### config.mk
export PLATFORM = asap7
export DESIGN_NAME = mem_port_arbiter
export DESIGN_NICKNAME = d
export VERILOG_FILES = /design/src/rtl/mem_port_arbiter.sv
export SDC_FILE = /design/constraint.sdc
export NUM_CORES = 1
export LEC_CHECK = 0
export BUFFER_PORTS_ARGS = -buffer_cell BUFx2_ASAP7_75t_R
export CELL_PAD_IN_SITES_DETAIL_PLACEMENT = 2
export CELL_PAD_IN_SITES_GLOBAL_PLACEMENT = 2
export CORE_MARGIN = 2
export CORE_UTILIZATION = 15
export CORNER = BC
export DETAILED_ROUTE_END_ITERATION = 10
export PLACE_DENSITY = 0.85
export RECOVER_POWER = 100
export SYNTH_ARGS = -nofsm -noshare
export SYNTH_HDL_FRONTEND = slang
export SYNTH_SLANG_ARGS = --single-unit
### constraint.sdc
# times in ps, capacitances in fF
create_clock -name clk -period 255 [get_ports clk]
set_input_delay 51 -clock clk [delete_from_list [all_inputs] [get_ports clk]]
set_output_delay 51 -clock clk [all_outputs]
set_load 2 [all_outputs]
### src/rtl/mem_port_arbiter.sv
// Shares one memory port between fetch (imem) and load/store (dmem) requesters.
// Round-robin request grant; an in-order ID queue steers responses back to their issuer.
module mem_port_arbiter #(
    parameter int unsigned DEPTH = 4
) (
    input  logic                       clk,
    input  logic                       rst,

    input  logic                       imemreq_val,
    output logic                       imemreq_rdy,
    input  logic [31:0]                imemreq_addr,
    output logic                       imemresp_val,
    input  logic                       imemresp_rdy,
    output logic [31:0]                imemresp_data,

    input  logic                       dmemreq_val,
    output logic                       dmemreq_rdy,
    input  logic                       dmemreq_type,
    input  logic [31:0]                dmemreq_addr,
    input  logic [31:0]                dmemreq_wdata,
    output logic                       dmemresp_val,
    input  logic                       dmemresp_rdy,
    output logic [31:0]                dmemresp_data,

    output logic                       memreq_val,
    input  logic                       memreq_rdy,
    output logic                       memreq_type,
    output logic [31:0]                memreq_addr,
    output logic [31:0]                memreq_wdata,
    input  logic                       memresp_val,
    output logic                       memresp_rdy,
    input  logic [31:0]                memresp_data,

    output logic [$clog2(DEPTH):0]     outstanding,
    output logic                       err
);

    localparam int unsigned PW = $clog2(DEPTH);
    localparam int unsigned CW = PW + 1;

    // Requester IDs held in the queue; prio uses the same encoding.
    localparam logic ID_IMEM = 1'b0;
    localparam logic ID_DMEM = 1'b1;

    logic [DEPTH-1:0] id_q;
    logic [PW-1:0]    head_q;
    logic [PW-1:0]    tail_q;
    logic [CW-1:0]    count_q;
    logic             prio_q;
    logic             err_q;

    logic full;
    logic empty;
    logic grant_dmem;
    logic both_val;
    logic can_issue;
    logic req_fire;
    logic resp_fire;
    logic head_id;

    assign full       = (count_q == CW'(DEPTH));
    assign empty      = (count_q == '0);
    assign both_val   = imemreq_val & dmemreq_val;
    assign grant_dmem = dmemreq_val & (~imemreq_val | (prio_q == ID_DMEM));

    // Outputs are forced low while reset is asserted, even with inputs active.
    assign can_issue   = rst & memreq_rdy & ~full;
    assign memreq_val  = rst & (imemreq_val | dmemreq_val) & ~full;
    assign dmemreq_rdy = can_issue & grant_dmem;
    assign imemreq_rdy = can_issue & imemreq_val & ~grant_dmem;
    assign req_fire    = memreq_val & memreq_rdy;

    always_comb begin
        memreq_type  = 1'b0;
        memreq_addr  = imemreq_addr;
        memreq_wdata = 32'h0;
        if (grant_dmem) begin
            memreq_type  = dmemreq_type;
            memreq_addr  = dmemreq_addr;
            memreq_wdata = dmemreq_wdata;
        end
    end

    assign head_id       = id_q[head_q];
    assign memresp_rdy   = rst & ~empty & ((head_id == ID_DMEM) ? dmemresp_rdy : imemresp_rdy);
    assign imemresp_val  = rst & ~empty & (head_id == ID_IMEM) & memresp_val;
    assign dmemresp_val  = rst & ~empty & (head_id == ID_DMEM) & memresp_val;
    assign imemresp_data = memresp_data;
    assign dmemresp_data = memresp_data;
    assign resp_fire     = memresp_val & memresp_rdy;

    always_ff @(posedge clk or negedge rst) begin
        if (!rst) begin
            id_q    <= '0;
            head_q  <= '0;
            tail_q  <= '0;
            count_q <= '0;
            prio_q  <= ID_DMEM;
            err_q   <= 1'b0;
        end else begin
            if (req_fire) begin
                id_q[tail_q] <= grant_dmem;
                tail_q       <= tail_q + PW'(1);
            end
            if (resp_fire) begin
                head_q <= head_q + PW'(1);
            end
            if (req_fire && !resp_fire) begin
                count_q <= count_q + CW'(1);
            end else if (!req_fire && resp_fire) begin
                count_q <= count_q - CW'(1);
            end
            // Priority rotates only when a contested request actually issues.
            if (req_fire && both_val) begin
                prio_q <= ~grant_dmem;
            end
            if (memresp_val && empty) begin
                err_q <= 1'b1;
            end
        end
    end

    assign outstanding = count_q;
    assign err         = err_q;

endmodule

; After elaboration in Yosys (flattened, before gate mapping)
; Index checks and enable logic that the tools add are counted.
[word_totals]
ff_bits = 13
ramBits = 0
latch_bits = 0
out_inout_bits = 139
romBits = 0
input_bits = 137
n_memories = 0
word_cells = 58
[op_classes]
n_div = 0
order_cmp = 3
eq_ne = 1
shift = 0
n_addsub = 4
bitwise = 24
n_reduce_logical = 9
mux = 11
mul = 0
[ops]
columns = cell, n
row1 = 32-bit 2-to-1 mux, 2
row2 = 1-bit AND, 17
row3 = "2-bit by 3-bit less-than comparator with 1-bit output, second input constant", 2
row4 = 3-bit 2-to-1 mux, 2
row5 = 1-bit logical AND, 5
row6 = 1-bit inverter, 5
row7 = "2-bit by 1-bit adder with 2-bit output, second input constant", 2
row8 = 4-bit bitwise mux, 1
row9 = 1-bit 2-to-1 mux, 4
row10 = "3-bit by 1-bit adder with 3-bit output, second input constant", 1
row11 = "3-bit == test, second input constant", 1
row12 = 3-bit zero test, 1
row13 = "3-bit by 1-bit subtractor with 3-bit output, second input constant", 1
row14 = 1-bit binary-select mux with 2-bit select, 1
row15 = 1-bit demux with 2-bit select, 1
row16 = "2-bit by 1-bit greater-or-equal comparator with 1-bit output, second input constant", 1
row17 = 1-bit zero test, 2
row18 = 1-bit OR, 2
row19 = 2-bit nonzero test, 1

; Logic depth before layout (Yosys ltp)
; Gate-level depths: netlist of the first run.
[logic_depth]
depth_word = 8
depth_mapped = 7
depth_no_buf = 6

; Worst setup path before layout of the first run
; No wires, ideal clock.
[synth_path]
kind = reg2reg
startpoint = reg count_q[0], in the netlist outstanding[0]
endpoint = reg count_q[0], in the netlist outstanding[0]
path_stages_with_launch = 7
path_slack_ps = 56.0
path_buffers = 1
setup_time_ps = 14.7
required_ps = 240.3
arrival_ps = 184.3
period_less_slack_ps = 199.0
path_cell_list = DFFASRHQNx1 > NAND2x1 > OA211x2 > BUFx2 > AND2x2 > XNOR2x2 > XNOR2x2
[synth_via]
elab_chain_cells = 8
word_cells_on_any_way = 18
classes_between = add/sub: 2 / eq/ne: 1 / mux: 2 / bitwise: 7 / reduce/logical: 6
[synth_rtl]
columns = element, line
row1 = start: declaration, 48  ; logic [CW-1:0] count_q;
row2 = start signal: assignment, 109  ; count_q <= count_q + CW'(1);
row3 = start signal: assignment, 111  ; count_q <= count_q - CW'(1);
row4 = 3-bit zero test, 62  ; assign empty = (count_q == '0);
row5 = 1-bit inverter, 85  ; assign memresp_rdy = rst & ~empty & ((head_id == ID_DMEM) ? dmemresp_rdy : imemresp_rdy);
row6 = 1-bit AND (2 in series), 85
row7 = 1-bit AND, 90  ; assign resp_fire = memresp_val & memresp_rdy;
row8 = 1-bit zero test, 108  ; if (req_fire && !resp_fire) begin
row9 = 1-bit logical AND, 108
row10 = 3-bit 2-to-1 mux / 2-bit nonzero test (equally long branches), --
; Several ways; a longest one is shown, not always the timed one. The select of a mux whose other input is x is not followed.
; A chain may end at the register's enable or synchronous reset.

; Worst setup path in the final report of the first run
[layout_path]
startpoint = reg prio_q
endpoint = out memreq_addr[1]
[layout_via]
elab_chain_cells = 3
[layout_rtl]
columns = element, line
row1 = start: declaration, 49  ; logic prio_q;
row2 = start signal: assignment, 115  ; prio_q <= ~grant_dmem;
row3 = 1-bit OR, 64  ; assign grant_dmem = dmemreq_val & (~imemreq_val | (prio_q == ID_DMEM));
row4 = 1-bit AND, 64
row5 = 32-bit 2-to-1 mux, 77  ; if (grant_dmem) begin
row6 = end: declaration, 28  ; output logic [31:0] memreq_addr,
; Every way passes these cells.

==> results of run 1 <==
## per-stage QoR
| step | total power, mW | cells | cell area [µm²] | setup slack (ps) | TNS, ps |
|---|---|---|---|---|---|
| after floorplan | 0.526 | 268 | 26.1 | 56.0 | 0 |
| after global placement | 0.640 | 470 | 36.9 | 30.8 | 0 |
| after detailed placement | 0.652 | 470 | 36.9 | 27.9 | 0 |
| after CTS | 0.720 | 476 | 37.5 | 0.348 | 0 |
| after global routing | 0.777 | 481 | 38.3 | -1.16 | -1.16 |
| final | 0.746 | 481 | 38.3 | 3.73 | 0 |
## layout make-up
cell class                      instances  area [µm²]  area share [%]
Multi-Input combinational cell        153        14.8            38.6
Timing Repair Buffer                  191        14.3            37.4
Sequential cell                        13        4.93            12.9
Tap cell                               94        2.74            7.15
Inverter                               13       0.569            1.48
Tie cell                               13       0.569            1.48
Clock buffer                            4       0.379           0.989
## power breakdown
group,internal (mW),switching [mW],total (mW)
logic,0.289,0.221,0.510
registers,0.131,0.0463,0.177
clock network,0.0331,0.0254,0.0585
## state kept, by name (all words and copies together), names as in the netlist
signal,count
err,1
outstanding,3
prio_q,1
id_q,4
tail_q,2
head_q,2
## layer usage
metal	wire length [µm]	up-vias	share of wire, %	GRT usage [%]
M2	335	1247	29	7.92
M1	-	994	-	-
M6	9	4	0.77	0.430
M5	199	37	17	3.92
M7	0	-	0	0
M4	200	164	17	2.75
M3	430	228	37	7.58
## cell families (layout without fill, tap and decap cells)
family	count (synthesis)	in the layout	synth area share, %
AO/OA/AOI/OAI	48	48	17.9
XOR/XNOR	8	8	5.07
buffers and inverters	89	208	24.1
flip-flops	13	13	19.2
other	1	13	0.171
AND/OR/NAND/NOR	97	97	33.4
## worst reg2reg max path, stage delays in order (launching register included)
cell and delay (ps):
DFFASRHQNx1 53, NAND2x1 9, OA211x2 31, OR3x1 26, BUFx3 15, AO21x1 32, AO32x1 37, XNOR2x1 10
## worst paths after layout
check	from	endpoint	depth (start not counted)
setup / recovery	prio_q	memreq_addr[1]	5
hold / removal	rst	outstanding[2]	1
setup reg to reg	head_q[1]	outstanding[1]	7
hold reg to reg	err	err	1
max in group asynchronous	rst	prio_q	2
min in group clk	memresp_val	err	3
## synthesized netlist by cell type (all sizes together)
library cell  number  share of area (%)
OR2                1               0.34
AND3              11                3.8
OA211              4                1.8
AO21              38                 13
BUF               76                 22
DFFASRHQN         13                 19
NOR2               6                2.1
AND2              70                 24
OAI21              2               0.91
AO32               2               0.91
TIEHI              1               0.17
XNOR2              8                5.1
NAND2              7                2.4
OA31               1               0.85
OR3                1               0.34
NAND3              1               0.63
AOI21              1               0.46
INV               13                2.2
## what timing repair did
action / 4_1_cts / 5_1_grt
resized for setup: 0 / 8
hold buffers: 0 / 0
setup endpoints to repair: 1 / 14
pin swaps: 0 / 7
setup buffers: 2 / 5
gates cloned: 0 / 0
==> impl_metrics.csv, run 1 <==
group,metric,value,unit
outcome,run_status,"finished, final reports clean",
critical_path,critPathMaxFanout,44,
routing,detail_route.wirelength,1180,µm
routing,drt-vias-per-instance,5.56,
clocking,cts_sinks,13,
logic_synthesis,syn_area_per_cell,0.100,µm²
clocking,clkLatencyLatePin,36,ps
final_layout,fill_cells,926,
sta,fin_crit_share,98.5,%
critical_path,critPathCaptureType,"output port",
logic_synthesis,yosysWarningCount,1,
clocking,tritoncts_clock_tree,"built",
final_layout,n_antenna_cell,0,
floorplan,core,164,µm²
critical_path,crit_type,"flop to output port",
final_layout,design.final.nets,525,
global_route,grt_overflow_total,0,
sta,pin_slew_with_the_least_headroom_to_its_limit,67.2,ps
critical_path,worst_path_dominant_cell_family,"flip-flops",
final_layout,area_growth,49.7,%
critical_path,worst-endpoint-required,204,ps
logic_synthesis,seq_area_frac_synth,19.2,%
sta,hold_slack,13.1,ps
floorplan,y_dimension_of_the_die,17.1,µm
final_layout,commonest_cells_after_routing_fill_and_taps_aside,"BUFx2 (179), AND2x2 (64), AO21x1 (38)",
sta,min_tclk_post_route,251,ps
routing,drt_iter0_markers,35,
critical_path,r2r_slack,29,ps
routing,drcViolationCount,0,
pwr,power_density,19500,nW/µm²
routing,drtPass1Iterations,2,
critical_path,timing.critical_path.cells,"AOI21x1 -> BUFx10 -> AND2x4 -> AO21x1 -> BUFx2",
final_layout,postLayoutCoreUtil,23.3,%
sta,timing_max_transition_violations_final,0,
pwr,ir_worst_vdd,3.92,mV
logic_synthesis,number_of_instances_in_the_synthesized_netlist,256,
sta,rsz0062_at_grt,"true",
sta,finalHoldViolCount,0,
floorplan,start_util,15.6,%
sta,final.setup_skew,1.46,ps
floorplan,horizontal_extent_of_the_die,17.1,µm
placed_design,place_congestion,0.561,
hold_path,worst_hold_path_type,"primary input to async pin",
critical_path,startpoint_type,"flop",
pwr,leakage,23.6,nW
routing,drt.antenna.violating_nets,0,
global_route,grt_max_degree,45,
global_route,grt_first_pass_wirelength,1630,µm
job,max_cap_violation_count,0,
logic_synthesis,yosys.cell_types.count,20,
clocking,tritoncts.num_buffers,3,
global_route,total_routing_usage_reported_by_global_routing,4.48,%
logic_synthesis,synth_area,25.6,µm²
global_route,first_global_vias,2722,
logic_synthesis,ffs_latches_synth,13,
placed_design,io_buffer_count,179,
clocking,worst_setup_hold_path_clk_slew,13,ps
final_layout,most_common_cell_after_layout_fill_and_taps_aside,"BUFx2",
critical_path,worst-path-buf-inv,2,
floorplan,die_outline_area,291,µm²
placed_design,dp.final_hpwl,1050,µm
clocking,ctsLongestPathBuffers,2,
sta,setup-violations-final,0,
floorplan,placement_rows,47,
final_layout,drive_above_1_share,71.8,%
clocking,clock_tree.htree_level_count,1,
sta,slew_headroom,79.0,%
clocking,clock-root-buffer,"BUFx4",
routing,route.detailed.wl_per_inst,2.44,µm
critical_path,worst_path_arrival,200,ps
floorplan,io_pins,276,
sta,fmax,3980,MHz
critical_path,crit_path_top_delay_cell,"DFFASRHQNx1",
critical_path,critPathMaxStageDelay,50,ps
routing,detailroute.via_count,2674,
No activity file was read; power rests on OpenSTA's default activity.
==> run 2: changes to the inputs <==
--- a/config.mk
+++ b/config.mk
@@ -9,10 +9,10 @@
 export CELL_PAD_IN_SITES_DETAIL_PLACEMENT = 2
 export CELL_PAD_IN_SITES_GLOBAL_PLACEMENT = 2
 export CORE_MARGIN = 2
-export CORE_UTILIZATION = 15
+export CORE_UTILIZATION = 16
 export CORNER = BC
 export DETAILED_ROUTE_END_ITERATION = 10
-export PLACE_DENSITY = 0.85
+export PLACE_DENSITY = 0.9
 export RECOVER_POWER = 100
 export SYNTH_ARGS = -nofsm -noshare
 export SYNTH_HDL_FRONTEND = slang
==> constraint.sdc (replaced) <==
# times in ps, capacitances in fF
create_clock -name clk -period 290 [get_ports clk]
set_input_delay 58 -clock clk [delete_from_list [all_inputs] [get_ports clk]]
set_output_delay 58 -clock clk [all_outputs]
set_load 2 [all_outputs]
==> run 2 against run 1 <==
Against the previous run: global-route usage up 0.49 points; clock power down 12%; register-to-register slack better by 46 ps; sequential share of layout area rose by 0.48 points; critical path depth stayed put; critical endpoint is now memreq_addr[6]; largest cell class unchanged; largest power group unchanged.
==> impl_metrics.csv, run 2 (synthesis results as in run 1) <==
group,metric,value,unit
sta,slew_headroom,71.1,%
sta,fin_crit_share,94.9,%
final_layout,area_of_the_multi_input_gates,14.4,µm²
sta,final.setup_skew,1.40,ps
clocking,clock_tree.htree_level_count,1,
floorplan,die_outline_area,277,µm²
routing,m3WireLength,443,µm
critical_path,worstSetupPathDepth,5,
critical_path,crit_path_top_delay_cell,"DFFASRHQNx1",
clocking,clock-root-buffer,"BUFx4",
final_layout,largest_reg_flops,4,
clocking,cts_sinks,13,
critical_path,critPathMaxStageDelay,50,ps
sta,timing_max_transition_violations_final,0,
final_layout,commonest_cells_after_routing_fill_and_taps_aside,"BUFx2 (180), AND2x2 (70), AO21x1 (38)",
global_route,first_global_vias,2694,
routing,route.layer.m2.wl,398,µm
placed_design,dp.final_hpwl,1090,µm
global_route,total_routing_usage_reported_by_global_routing,4.98,%
global_route,grt_overflow_total,0,
routing,drt-vias-per-instance,5.56,
clocking,ctsLongestPathBuffers,2,
critical_path,crit_type,"flop to output port",
sta,setup-violations-final,0,
critical_path,worst-r2r-cell-count,6,
critical_path,worst_path_dominant_cell_family,"flip-flops",
pwr,ir_worst_vdd,2.20,mV
placed_design,placedInstanceArea,36.6,µm²
final_layout,design.final.nets,516,
final_layout,postLayoutCoreUtil,23.6,%
critical_path,timing.critical_path.cells,"AOI21x1 -> BUFx6f -> AND2x2 -> AO21x1 -> BUFx2",
floorplan,io_pins,276,
routing,route.detailed.wl_per_inst,2.55,µm
routing,detailroute.via_count,2611,
pwr,power,0.613,mW
placed_design,dp_worst_setup_slack,35.5,ps
final_layout,fill_cells,891,
critical_path,worst_path_arrival,217,ps
global_route,grt_max_degree,66,
critical_path,critPathCaptureType,"output port",
clocking,cts_stage_hold_buffer_count,0,
sta,hold_slack,25.3,ps
critical_path,critPathMaxFanout,65,
floorplan,core,156,µm²
sta,timing.setup.tns,0,ps
placed_design,dp.cells,466,
final_layout,area_growth,44.3,%
floorplan,start_util,16.4,%
final_layout,n_antenna_cell,0,
floorplan,placement_rows,46,
final_layout,max_flop_register,"id_q",
final_layout,drive_above_1_share,71.2,%
sta,min_tclk_post_route,275,ps
sta,finalHoldViolCount,0,
final_layout,most_common_cell_after_layout_fill_and_taps_aside,"BUFx2",
job,max_cap_violation_count,0,
critical_path,worst-endpoint-required,232,ps
routing,routed-wl-m4,201,µm
critical_path,startpoint_type,"flop",
sta,rsz0062_at_grt,"false",
routing,detail_route.wirelength,1200,µm
hold_path,worst_hold_path_type,"primary input to async pin",
clocking,postCtsResizedCells,0,
final_layout,finish.instance_area,36.9,µm²
final_layout,sequential_cell_area,4.93,µm²
clocking,tritoncts_clock_tree,"built",
floorplan,y_dimension_of_the_die,16.6,µm
clocking,clkLatencyLatePin,37,ps
floorplan,horizontal_extent_of_the_die,16.6,µm
pwr,power_density,16600,nW/µm²
routing,drt.antenna.violating_nets,0,
routing,drcViolationCount,0,
global_route,grt_first_pass_wirelength,1700,µm
pwr,leakage,22.2,nW
sta,finalWorstSetupSlack,14.7,ps
outcome,run_status,"finished, final reports clean",
routing,drtPass1Iterations,3,
routing,drt_iter0_markers,31,
clocking,tritoncts.num_buffers,3,
sta,fmax,3630,MHz
clocking,cts_setup_buffers,0,
placed_design,io_buffer_count,179,
critical_path,worst-path-buf-inv,2,
final_layout,stdcell_count,470,
placed_design,place_congestion,0.532,
clocking,worst_setup_hold_path_clk_slew,13,ps
sta,pin_slew_with_the_least_headroom_to_its_limit,92.4,ps
run 2: cell count changes in the layout (fill, tap and decap cells not counted), sizes merged:
cell | previous run | this run
BUF | 195 | 186
run 2: cell type report:
class	count	share of cell area, %
tie cells	13	1.54
multi-input cells	153	39.1
flip-flops and latches	13	13.3
well taps	92	7.26
inverters	13	1.54
repair buffers	182	36.2
clock buffers	4	1.03
run 2: final timing paths:
kind / from / endpoint / slack, ps
max reg2reg: head_q[1] / outstanding[1] / 74
min in group clk: memresp_val / err / 33
max: prio_q / memreq_addr[6] / 15
min reg2reg: err / err / 37
max in group asynchronous: rst / prio_q / 233
min: rst / err / 25
run 2: power by group:
| group | leakage (nW) | total (mW) | switching [mW] | internal (mW) |
|---|---|---|---|---|
| clock network | 0.272 | 0.0515 | 0.0224 | 0.0291 |
| logic | 20.4 | 0.406 | 0.185 | 0.221 |
| registers | 1.54 | 0.155 | 0.0403 | 0.115 |
run 2: routing by layer:
metal  up-vias  part of all wire, %  global-route usage [%]
M5          24                   12                    3.63
M3         214                   37                    8.35
M6           0                 0.42                   0.221
M2        1231                   33                    8.65
M7           -                    0                       0
M1         977                    -                       -
M4         165                   17                    4.14
==> run 3: changes to the inputs <==
--- a/config.mk
+++ b/config.mk
@@ -11,9 +11,11 @@
 export CORE_MARGIN = 2
 export CORE_UTILIZATION = 16
 export CORNER = BC
+export CTS_BUF_LIST = BUFx4_ASAP7_75t_R BUFx8_ASAP7_75t_R
 export DETAILED_ROUTE_END_ITERATION = 10
 export PLACE_DENSITY = 0.9
 export RECOVER_POWER = 100
+export SETUP_SLACK_MARGIN = 2.0
 export SYNTH_ARGS = -nofsm -noshare
 export SYNTH_HDL_FRONTEND = slang
 export SYNTH_SLANG_ARGS = --single-unit
==> run 3 against run 2 <==
Against the previous run: global-route usage is essentially flat; critical endpoint unchanged; worst hold slack improved by 0.12 ps; critical path type unchanged; via count about the same; worst setup slack better by 0.22 ps; clock skew up 0.067 ps.
==> impl_metrics.csv, run 3 (synthesis results as in run 1) <==
group,metric,value,unit
routing,drtPass1Iterations,3,
sta,setup-violations-final,0,
floorplan,horizontal_extent_of_the_die,16.6,µm
critical_path,worst_path_dominant_cell_family,"flip-flops",
final_layout,largest_reg_flops,4,
sta,fin_crit_share,94.9,%
placed_design,dp_worst_setup_slack,35.5,ps
clocking,tritoncts_clock_tree,"built",
global_route,total_routing_usage_reported_by_global_routing,4.97,%
routing,detailroute.via_count,2610,
global_route,grt_max_degree,66,
placed_design,dp.final_hpwl,1090,µm
critical_path,worst_path_arrival,217,ps
floorplan,io_pins,276,
routing,route.layer.m2.wl,398,µm
hold_path,worst_hold_path_type,"primary input to async pin",
sta,final.setup_skew,1.47,ps
pwr,pwr-share-seq,25.2,%
floorplan,y_dimension_of_the_die,16.6,µm
global_route,grt_overflow_total,0,
floorplan,start_util,16.4,%
pwr,comb_power_share,65.9,%
floorplan,placement_rows,46,
final_layout,sequential_cell_area,4.93,µm²
routing,detail_route.wirelength,1200,µm
final_layout,postLayoutCoreUtil,23.7,%
final_layout,max_flop_register,"id_q",
final_layout,area_growth,44.4,%
critical_path,worst-path-buf-inv,2,
final_layout,fill_cells,892,
clocking,clock-root-buffer,"BUFx4",
sta,pin_slew_with_the_least_headroom_to_its_limit,92.5,ps
sta,rsz0062_at_grt,"false",
sta,timing.setup.tns,0,ps
final_layout,n_antenna_cell,0,
final_layout,design.final.nets,516,
floorplan,core,156,µm²
sta,timing_max_transition_violations_final,0,
clocking,ctsLongestPathBuffers,2,
global_route,grt_first_pass_wirelength,1700,µm
pwr,leakage,22.2,nW
routing,route.detailed.wl_per_inst,2.55,µm
clocking,cts_setup_buffers,0,
critical_path,crit_path_top_delay_cell,"DFFASRHQNx1",
critical_path,critPathMaxFanout,65,
outcome,run_status,"finished, final reports clean",
critical_path,timing.critical_path.cells,"AOI21x1 -> BUFx6f -> AND2x2 -> AO21x1 -> BUFx2",
pwr,netSwitchingPower,0.248,mW
clocking,clock_tree.htree_level_count,1,
pwr,power.clock.fraction,8.9,%
critical_path,startpoint_type,"flop",
routing,routed-wl-m4,201,µm
routing,drt-vias-per-instance,5.55,
pwr,power_report.internal_total,0.369,mW
routing,drt_iter0_markers,27,
clocking,cts_sinks,13,
global_route,first_global_vias,2691,
critical_path,crit_type,"flop to output port",
final_layout,most_common_cell_after_layout_fill_and_taps_aside,"BUFx2",
placed_design,place_congestion,0.532,
routing,drcViolationCount,0,
clocking,tritoncts.num_buffers,3,
sta,slew_headroom,71.1,%
sta,min_tclk_post_route,275,ps
final_layout,area_of_the_multi_input_gates,14.4,µm²
sta,hold_slack,25.4,ps
job,max_cap_violation_count,0,
sta,fmax,3640,MHz
clocking,clkLatencyLatePin,37,ps
sta,finalWorstSetupSlack,14.9,ps
clocking,worst_setup_hold_path_clk_slew,13,ps
pwr,power_density,16700,nW/µm²
pwr,switching_share,40.2,%
placed_design,io_buffer_count,179,
final_layout,commonest_cells_after_routing_fill_and_taps_aside,"BUFx2 (179), AND2x2 (70), AO21x1 (38)",
critical_path,worst-endpoint-required,232,ps
critical_path,critPathCaptureType,"output port",
critical_path,critPathMaxStageDelay,50,ps
routing,m3WireLength,443,µm
clocking,postCtsResizedCells,0,
clocking,cts_stage_hold_buffer_count,0,
floorplan,die_outline_area,277,µm²
pwr,ir_worst_vdd,2.20,mV
sta,finalHoldViolCount,0,
final_layout,drive_above_1_share,71.2,%
routing,drt.antenna.violating_nets,0,
-- run 3: path summary, 6_finish.rpt --
check                             from              to  slack [ps]  depth (start not counted)
min                                rst             err          25                          1
min in group clk           memresp_val             err          33                          3
min reg2reg                        err             err          37                          1
max reg2reg                  head_q[1]  outstanding[1]          74                          6
max in group asynchronous          rst          prio_q         233                          1
max                             prio_q  memreq_addr[6]          15                          5
-- run 3: layout make-up --
cell class,instances,share of cell area [%]
Inverter,13,1.54
Sequential cell,13,13.3
Timing Repair Buffer,182,36.2
Clock buffer,4,1.10
Tie cell,13,1.54
Multi-Input combinational cell,153,39.1
Tap cell,92,7.26
-- run 3: metrics by stage --
stage                     area (µm²)  power (mW)  std cells
after global routing            37.0       0.645        470
after global placement          36.6       0.560        466
after floorplan                 26.1       0.463        268
final                           37.0       0.617        470
after CTS                       37.0       0.625        470
after detailed placement        36.6       0.569        466
-- run 3: metal layers --
layer / part of all wire, % / up-vias / global-route usage [%]
M7: 0 / - / 0
M3: 37 / 218 / 8.35
M1: - / 977 / -
M2: 33 / 1226 / 8.64
M5: 12 / 24 / 3.63
M6: 0.42 / 0 / 0.221
M4: 17 / 165 / 4.14
-- run 3: worst register-to-register path, stage by stage, from the launching register on --
cell and delay [ps]:
DFFASRHQNx1 56, NAND2x1 10, OA211x2 31, OR3x1 26, AO21x1 33, AO32x1 37, XNOR2x1 11
-- run 3: power groups by stage --
stage	Sequential (mW)	Combinational [mW]	Clock, mW
floorplan	0.152	0.311	0
global placement	0.156	0.404	0
detailed placement	0.158	0.411	0
CTS	0.156	0.413	0.0558
global route	0.159	0.428	0.0579
finish	0.155	0.406	0.0550
